[config.mk]
export PLATFORM = ihp-sg13g2
export DESIGN_NAME = trig_debounce
export DESIGN_NICKNAME = d
export VERILOG_FILES = /design/src/rtl/trig_debounce_sync_nff.sv /design/src/rtl/trig_debounce.sv
export SDC_FILE = /design/constraint.sdc
export NUM_CORES = 1
export LEC_CHECK = 0
export BUFFER_PORTS_ARGS = -buffer_cell sg13g2_buf_2
export CAP_MARGIN = 20
export CELL_PAD_IN_SITES_DETAIL_PLACEMENT = 0
export CELL_PAD_IN_SITES_GLOBAL_PLACEMENT = 1
export CORE_UTILIZATION = 40
export CTS_CLUSTER_DIAMETER = 60
export DETAILED_ROUTE_END_ITERATION = 10
export GPL_TIMING_DRIVEN = 0
export PLACE_DENSITY_LB_ADDON = 0.08
export SYNTH_ARGS = -nofsm -noshare
export SYNTH_HDL_FRONTEND = slang
export SYNTH_SLANG_ARGS = --single-unit
[constraint.sdc]
create_clock -name clk -period 1.35 [get_ports clk]
set_input_delay 0.135 -clock clk [delete_from_list [all_inputs] [get_ports clk]]
set_output_delay 0.135 -clock clk [all_outputs]
set_load 0.02 [all_outputs]
[src/rtl/trig_debounce_sync_nff.sv]
// sync_nff: N-flop synchronizer for one asynchronous input.
//   Reusable for any async line feeding the edge detectors.
// Ports:
//   clk    - system clock (rising edge)
//   rst    - synchronous, active-high reset; clears every flop to 0
//   d      - raw asynchronous input, feeds flop 0 only
//   q      - synchronized output, taken from the last flop of the chain
module sync_nff #(
  parameter int STAGES = 2
) (
  input  logic clk,
  input  logic rst,
  input  logic d,
  output logic q
);

  logic [STAGES-1:0] r_chain;

  // Flop 0 is the only one that sees d; each later stage copies its
  // predecessor, so metastability has STAGES-1 clock periods to resolve.
  always_ff @(posedge clk) begin
    if (rst) r_chain <= '0;
    else     r_chain <= {r_chain[STAGES-2:0], d};
  end

  assign q = r_chain[STAGES-1];

endmodule

[src/rtl/trig_debounce.sv]
// trig_debounce: synchronizes and debounces a raw asynchronous input into
//   a clean single-domain level for the toggle/edge detectors, and counts
//   aborted transitions (bounces) for diagnostics.
// Ports:
//   clk         - system clock, all logic on rising edge
//   rst         - synchronous, active-high reset (highest priority)
//   btn_in      - raw asynchronous input
//   bounce_clr  - synchronous clear of bounce_cnt (wins over an increment)
//   trigger     - debounced level, registered
//   busy        - high while a candidate transition is being qualified
//   bounce_cnt  - saturating count of aborted transitions
// Latency from the first edge that captures a new steady btn_in value to
// trigger changing: SYNC_STAGES + DEBOUNCE_CYCLES edges.
module trig_debounce #(
  parameter int SYNC_STAGES     = 2,
  parameter int DEBOUNCE_CYCLES = 16,
  parameter int BOUNCE_W        = 8
) (
  input  logic                clk,
  input  logic                rst,
  input  logic                btn_in,
  input  logic                bounce_clr,
  output logic                trigger,
  output logic                busy,
  output logic [BOUNCE_W-1:0] bounce_cnt
);

  localparam int CNT_W = $clog2(DEBOUNCE_CYCLES);

  // Count of the final qualifying sample; the state changes on that sample.
  localparam logic [CNT_W-1:0] CNT_LAST = CNT_W'(DEBOUNCE_CYCLES - 1);
  localparam logic [BOUNCE_W-1:0] BOUNCE_MAX = '1;

  localparam logic [1:0] IDLE_LOW  = 2'd0;
  localparam logic [1:0] WAIT_HIGH = 2'd1;
  localparam logic [1:0] IDLE_HIGH = 2'd2;
  localparam logic [1:0] WAIT_LOW  = 2'd3;

  logic                w_s;
  logic [1:0]          r_state;
  logic [CNT_W-1:0]    r_cnt;
  logic                r_trig;
  logic                r_busy;
  logic [BOUNCE_W-1:0] r_bounce;

  sync_nff #(.STAGES(SYNC_STAGES)) u_sync (
    .clk (clk),
    .rst (rst),
    .d   (btn_in),
    .q   (w_s)
  );

  // busy is registered alongside the next state rather than decoded from
  // r_state combinationally, so it is glitch-free at the output.
  always_ff @(posedge clk) begin
    if (rst) begin
      r_state  <= IDLE_LOW;
      r_cnt    <= '0;
      r_trig   <= 1'b0;
      r_busy   <= 1'b0;
      r_bounce <= '0;
    end else begin
      case (r_state)
        IDLE_LOW: begin
          if (w_s) begin
            // The sample that leaves IDLE is qualifying sample 1.
            r_state <= WAIT_HIGH;
            r_cnt   <= CNT_W'(1);
            r_busy  <= 1'b1;
          end
        end
        WAIT_HIGH: begin
          if (w_s) begin
            if (r_cnt == CNT_LAST) begin
              r_state <= IDLE_HIGH;
              r_trig  <= 1'b1;
              r_busy  <= 1'b0;
              r_cnt   <= '0;
            end else begin
              r_cnt <= r_cnt + CNT_W'(1);
            end
          end else begin
            r_state <= IDLE_LOW;
            r_busy  <= 1'b0;
            r_cnt   <= '0;
            if (r_bounce != BOUNCE_MAX) r_bounce <= r_bounce + BOUNCE_W'(1);
          end
        end
        IDLE_HIGH: begin
          if (!w_s) begin
            r_state <= WAIT_LOW;
            r_cnt   <= CNT_W'(1);
            r_busy  <= 1'b1;
          end
        end
        default: begin // WAIT_LOW
          if (!w_s) begin
            if (r_cnt == CNT_LAST) begin
              r_state <= IDLE_LOW;
              r_trig  <= 1'b0;
              r_busy  <= 1'b0;
              r_cnt   <= '0;
            end else begin
              r_cnt <= r_cnt + CNT_W'(1);
            end
          end else begin
            r_state <= IDLE_HIGH;
            r_busy  <= 1'b0;
            r_cnt   <= '0;
            if (r_bounce != BOUNCE_MAX) r_bounce <= r_bounce + BOUNCE_W'(1);
          end
        end
      endcase
      // Last assignment wins: a clear overrides an abort on the same edge.
      if (bounce_clr) r_bounce <= '0;
    end
  end

  assign trigger    = r_trig;
  assign busy       = r_busy;
  assign bounce_cnt = r_bounce;

endmodule

==> impl_metrics.py, run 1 <==
metrics = {
    "routing": {
        "dr_wl_metal3_um": 1250,
        "postRouteAntennaNets": 0,
        "wl_metal2_um": 1334,
        "via_count": 766,
        "wl_per_cell_um": 18.69,
        "drt_iter0_drc": 14,
        "wl_um": 2617,
        "wl_metal4_um": 31,
        "drt_first_pass_iters": 4,
        "avgViaCountPerCell": 5.471,
        "drc": 0,
    },
    "worst_setup_path": {
        "crit_family": "buffers and inverters",
        "crit_fanout": 8,
        "setup.worst_path.start_class": "flop",
        "crit_type": "reg -> reg",
        "slowest_delay_ns": 0.18,
        "crit_arrival_ns": 1.24,
        "worstPathCellList": "buf_2, buf_1, inv_1, nor2_2, nand4_1, a221oi_1",
        "cp_slowest_cell": "dfrbpq_1",
        "required_ns": 1.40,
        "crit_path_end_kind": "flop",
        "critical_path_buf_inv_count": 3,
    },
    "global_routing": {
        "gr-usage-metal4": 0,
        "grtUsageTotal": 0.04282,
        "grt_pass1_vias": 786,
        "grtUsagemetal2": 0.1016,
        "grt_max_degree": 9,
        "grt.busiest_layer": "Metal2",
        "antenna_found_initial": 0,
        "metal3_usage": 0.07287,
        "grt_pass1_wl_um": 4363,
        "grt.overflow.total": 0,
    },
    "synth": {
        "ys_top_cells_by_count": "18 x dfrbpq_1, 10 x inv_1, 9 x nor2_1",
        "synth_top_area_share": 0.5311,
        "synth_comb_area_leader": "simple AND/OR/NAND/NOR gates",
        "ys_seq_area_frac": 0.5311,
        "synth_xor_area_frac": 0.01749,
        "syn_avg_cell_area_um2": 16.60,
        "synthTopCellsByArea": "dfrbpq_1 53%, nand4_1 4.6%, a21oi_1 4.4%",
        "synth_compound_area_frac": 0.1038,
        "synth_top_area_cell": "dfrbpq_1",
        "syn_area_um2": 1660,
        "synth_most_common_cell": "dfrbpq_1",
        "ys_ff_latch": 18,
        "synth-main-ff-cell": "dfrbpq_1",
        "synthMuxAreaShare": 0.03279,
        "postSynthCellCount": 100,
        "synthDistinctLibCells": 24,
        "ys.warnings.count": 1,
        "synthSimpleGateAreaFrac": 0.2634,
    },
    "timing": {
        "timing.fmax_ghz": 0.8370,
        "finalCriticalPeriod_ns": 1.195,
        "hold_viol": 0,
        "drv_fanout": 0,
        "fin_setup_tns_ns": 0,
        "rsz0062_at_grt": "false",
        "setup_viol": 0,
        "relSlewSlack": 0.8632,
        "drv_slew": 0,
        "fin_skew_ns": 0.005213,
        "period_share": 0.8849,
        "worstMarginPinSlew_ns": 0.3431,
    },
    "place": {
        "gp_congestion": 0.4583,
        "place_inst": 133,
        "dp_hpwl_um": 1981,
        "numPortBuffers": 13,
    },
    "power": {
        "power_mw": 0.9684,
        "peakVddDrop_mv": 5.015,
        "p_leak_nw": 119.1,
        "power_density_nw_per_um2": 489.2,
    },
    "floorplan": {
        "die_area_um2": 9885,
        "die_h_um": 99.43,
        "io_pins": 14,
        "row_count": 16,
        "fp.coreArea_um2": 3861,
        "start_util": 0.4300,
        "n_tap_cell": 0,
        "die_x_um": 99.43,
    },
    "layout": {
        "fillers": 244,
        "drive_gt1_frac": 0.1500,
        "layout.nets": 144,
        "area_delta_synth_final_pct": 19.23,
        "register_area_um2": 881.8,
        "multi_input_area_um2": 693.1,
        "finalNonFillerCells": 140,
        "antenna_cells": 0,
    },
    "clocking": {
        "cts_setup_buffers": 0,
        "cts_sinks": 18,
        "cts_buffers": 5,
        "postCtsHoldBufs": 0,
        "cts_resized": 0,
        "clk_pin_slew_ns": 0.05,
        "clockRootBuffer": "buf_2",
        "clock_latency_ns": 0.20,
        "max-clock-path-buffers": 2,
        "h-tree-depth": 2,
        "cts_tree": "built",
    },
    "flow_run": {
        "drv_cap": 0,
    },
    "hold_path": {
        "hold_path_class": "in -> reg",
    },
    "outcome": {
        "status": "finished, final reports clean",
    },
}
-- sequential cells by signal (all words and copies together) (netlist names) --
| name | flops |
|---|---|
| bounce_cnt | 8 |
| r_cnt | 4 |
| r_state | 2 |
| u_sync.r_chain | 2 |
| busy | 1 |
| trigger | 1 |
-- worst reg2reg max path, stage delays in order, from the launching register on --
cell and delay [ns]:
dfrbpq_1 0.18, buf_2 0.08, buf_1 0.16, inv_1 0.14
nor2_2 0.15, nand4_1 0.15, a221oi_1 0.18
-- worst paths after layout --
path / startpoint / endpoint / slack [ns] / cells after the start
worst min-delay path: btn_in / u_sync.r_chain[0] / 0.09 / 2
worst max-delay path: r_state[0] / bounce_cnt[6] / 0.16 / 6
worst min register to register: u_sync.r_chain[0] / u_sync.r_chain[1] / 0.27 / 1
worst max register to register: r_state[0] / bounce_cnt[6] / 0.16 / 6
-- metrics by stage --
stage          setup WS [ns]  hold WS (ns)  utilization  cell area (um^2)
2_1_floorplan         0.3539        0.2251            -              1784
3_5_place_dp          0.1736        0.2556       0.4981              1923
6_report              0.1553       0.08703       0.5127              1980
4_1_cts               0.1583       0.07954       0.5127              1980
3_3_place_gp          0.2006        0.2491       0.4925              1901
5_1_grt              0.03423       0.06311       0.5127              1980
-- layout by cell type, fill, tap and decap left out, types with 2 or more instances in the layout --
| cell type | Yosys | final |
|---|---|---|
| buf_1 | 2 | 5 |
| a21oi_1 | 8 | 8 |
| and2_1 | 5 | 5 |
| mux2_1 | 3 | 3 |
| inv_1 | 10 | 12 |
| nor2_1 | 9 | 9 |
| tiehi | 1 | 18 |
| dfrbpq_1 | 18 | 18 |
| nand4_1 | 7 | 7 |
| buf_2 | 1 | 19 |
| nor3_1 | 6 | 6 |
| and4_1 | 4 | 4 |
| o21ai_1 | 8 | 8 |
| nand3_1 | 2 | 2 |
| nand2_1 | 3 | 3 |
| nor2b_1 | 4 | 4 |
| and3_1 | 2 | 2 |
-- kinds of logic after synthesis --
logic type,after synthesis
and+or+nand+nor,45
AOI/OAI and AO/OA,18
DFF,18
buffers and inverters,13
muxes,3
xor gates and xnor gates,2
other,1
-- where the power goes --
part | internal [mW] | switching, mW
Clock | 0.0779 | 0.118
Sequential | 0.728 | 0.00478
Combinational | 0.0135 | 0.0255
Total | 0.820 | 0.148
-- cell type report --
cell class	instances	share of cell area
Clock inverter	2	0.005500
Timing Repair Buffer	16	0.07058
Inverter	10	0.02750
Multi-Input combinational cell	68	0.3501
Clock buffer	5	0.02291
Tie cell	18	0.06599
Buffer	3	0.01192
Sequential cell	18	0.4455
-- metal layers --
layer,vias up,part of all wire
Metal5,-,0
Metal1,424,-
Metal2,330,0.51
Metal4,0,0.012
Metal3,12,0.48
Power figures use the tool's default switching activity.
==> run 2, diff against run 1 <==
--- a/config.mk
+++ b/config.mk
@@ -6,7 +6,6 @@
 export NUM_CORES = 1
 export LEC_CHECK = 0
 export BUFFER_PORTS_ARGS = -buffer_cell sg13g2_buf_2
-export CAP_MARGIN = 20
 export CELL_PAD_IN_SITES_DETAIL_PLACEMENT = 0
 export CELL_PAD_IN_SITES_GLOBAL_PLACEMENT = 1
 export CORE_UTILIZATION = 40
@@ -14,6 +13,7 @@
 export DETAILED_ROUTE_END_ITERATION = 10
 export GPL_TIMING_DRIVEN = 0
 export PLACE_DENSITY_LB_ADDON = 0.08
+export SETUP_SLACK_MARGIN = 0.5
 export SYNTH_ARGS = -nofsm -noshare
 export SYNTH_HDL_FRONTEND = slang
 export SYNTH_SLANG_ARGS = --single-unit
==> impl_metrics.py, run 2 (synthesized netlist as in run 1, its figures left out) <==
metrics = {
    "worst_setup_path": {
        "cp_slowest_cell": "dfrbpq_2",
        "crit_fanout": 3,
        "crit_family": "simple AND/OR/NAND/NOR gates",
        "required_ns": 1.41,
        "critical_path_buf_inv_count": 1,
        "setup.worst_path.start_class": "flop",
        "crit_path_end_kind": "flop",
        "slowest_delay_ns": 0.21,
        "crit_arrival_ns": 1.04,
        "worstPathCellList": "xnor2_1, buf_2, nand4_1, mux2_1, nor2b_1",
        "crit_type": "reg -> reg",
    },
    "layout": {
        "layout.nets": 164,
        "drive_gt1_frac": 0.2484,
        "finalNonFillerCells": 161,
        "antenna_cells": 0,
        "area_delta_synth_final_pct": 31.48,
        "final_common_cell": "buf_2",
        "largest_reg_flops": 8,
        "fillers": 218,
        "mostFrequentLayoutCells": "24 x buf_2, 20 x buf_1, 18 x tiehi",
    },
    "place": {
        "pre_cts_ws_ns": 0.1794,
        "place_inst": 133,
        "dp_hpwl_um": 2025,
        "gp_congestion": 0.4707,
        "numPortBuffers": 13,
    },
    "routing": {
        "drc": 0,
        "postRouteAntennaNets": 0,
        "wl_um": 3076,
        "avgViaCountPerCell": 5.075,
        "drt_iter0_drc": 48,
        "wl_metal2_um": 1655,
        "via_count": 817,
        "wl_metal4_um": 112,
        "wl_per_cell_um": 19.11,
        "dr_wl_metal3_um": 1308,
        "drt_first_pass_iters": 4,
        "top_layer_used": "Metal4",
    },
    "timing": {
        "drv_fanout": 0,
        "worstMarginPinSlew_ns": 0.1873,
        "fin_setup_tns_ns": 0,
        "fin_skew_ns": 0.006200,
        "fin_ws_ns": 0.3689,
        "relSlewSlack": 0.9253,
        "timing.fmax_ghz": 1.019,
        "finalCriticalPeriod_ns": 0.9811,
        "setup_viol": 0,
        "rsz0062_at_grt": "true",
        "period_share": 0.7267,
        "drv_slew": 0,
        "hold_viol": 0,
    },
    "clocking": {
        "clock_latency_ns": 0.19,
        "clk_pin_slew_ns": 0.06,
        "max-clock-path-buffers": 2,
        "h-tree-depth": 2,
        "clockRootBuffer": "buf_2",
        "cts_sinks": 18,
        "postCtsHoldBufs": 0,
        "cts_buffers": 5,
        "cts_tree": "built",
    },
    "floorplan": {
        "io_pins": 14,
        "start_util": 0.4300,
        "fp.coreArea_um2": 3861,
        "die_area_um2": 9885,
        "n_tap_cell": 0,
        "row_count": 16,
        "die_h_um": 99.43,
        "die_x_um": 99.43,
    },
    "hold_path": {
        "hold_path_class": "in -> reg",
    },
    "power": {
        "power_mw": 0.9942,
        "power_density_nw_per_um2": 455.5,
        "peakVddDrop_mv": 8.331,
        "p_leak_nw": 114.1,
    },
    "global_routing": {
        "grt_pass1_wl_um": 4946,
        "grt_pass1_vias": 848,
        "grt_max_degree": 9,
        "grt.overflow.total": 0,
        "grtUsageTotal": 0.04829,
        "antenna_found_initial": 0,
    },
    "flow_run": {
        "drv_cap": 0,
    },
    "outcome": {
        "status": "finished, final reports clean",
    },
}
run 2: changes by cell type in the layout (fill, tap and decap cells not counted):
cell and change:
buf_1 +15, buf_8 +1, inv_1 -1, dfrbpq_2 +11
and3_1 -1, and3_2 +1, buf_2 +5, dfrbpq_1 -11
inv_4 +1
run 2: report_power, final:
group	total, mW	internal, mW	switching [mW]
Clock	0.212	0.0864	0.125
Sequential	0.733	0.730	0.00345
Combinational	0.0493	0.0194	0.0299
Total	0.994	0.836	0.159
run 2: layout make-up:
class / count / area [um^2] / share of cell area
flip-flops and latches: 18 / 901.8 / 0.4131
multi-input cells: 68 / 693.1 / 0.3175
repair buffers: 36 / 310.3 / 0.1421
tie cells: 18 / 130.6 / 0.05985
inverters: 10 / 59.88 / 0.02743
clock buffers: 6 / 52.62 / 0.02411
plain buffers: 3 / 23.59 / 0.01081
clock inverters: 2 / 10.89 / 0.004988
run 2: what timing repair did:
item / CTS / global route
endpoints found under the setup margin: 14 / 15
resized for setup: 13 / 2
pin swaps: 14 / 10
setup buffers: 14 / 6
cloned: 0 / 0
run 2: worst paths after layout:
check	to	depth (start not counted)	startpoint	slack [ns]
max	bounce_cnt[5]	5	u_sync.r_chain[1]	0.37
min	u_sync.r_chain[0]	2	btn_in	0.09
max reg2reg	bounce_cnt[5]	5	u_sync.r_chain[1]	0.37
min reg2reg	u_sync.r_chain[1]	1	u_sync.r_chain[0]	0.28
run 2: worst reg2reg max path: cells and delay by family (launching register included):
kind	cells	stage delay, ns
xor+xnor	1	0.14
flops	1	0.21
mux	1	0.16
buf+inv	1	0.12
simple gates	2	0.22
run 2: per-layer routing:
layer,global-route usage,vias up
Metal4,0,0
Metal2,0.1209,338
Metal3,0.07745,17
Metal5,0,-
Metal1,-,462
run 2: stage by stage:
stage,area (um^2),hold slack (ns),utilization
after floorplan,1794,0.2251,-
after global placement,1912,0.2496,0.4953
after detailed placement,1934,0.2539,0.5009
after CTS,2136,0.07695,0.5531
after global routing,2183,0.06042,0.5653
final,2183,0.08718,0.5653
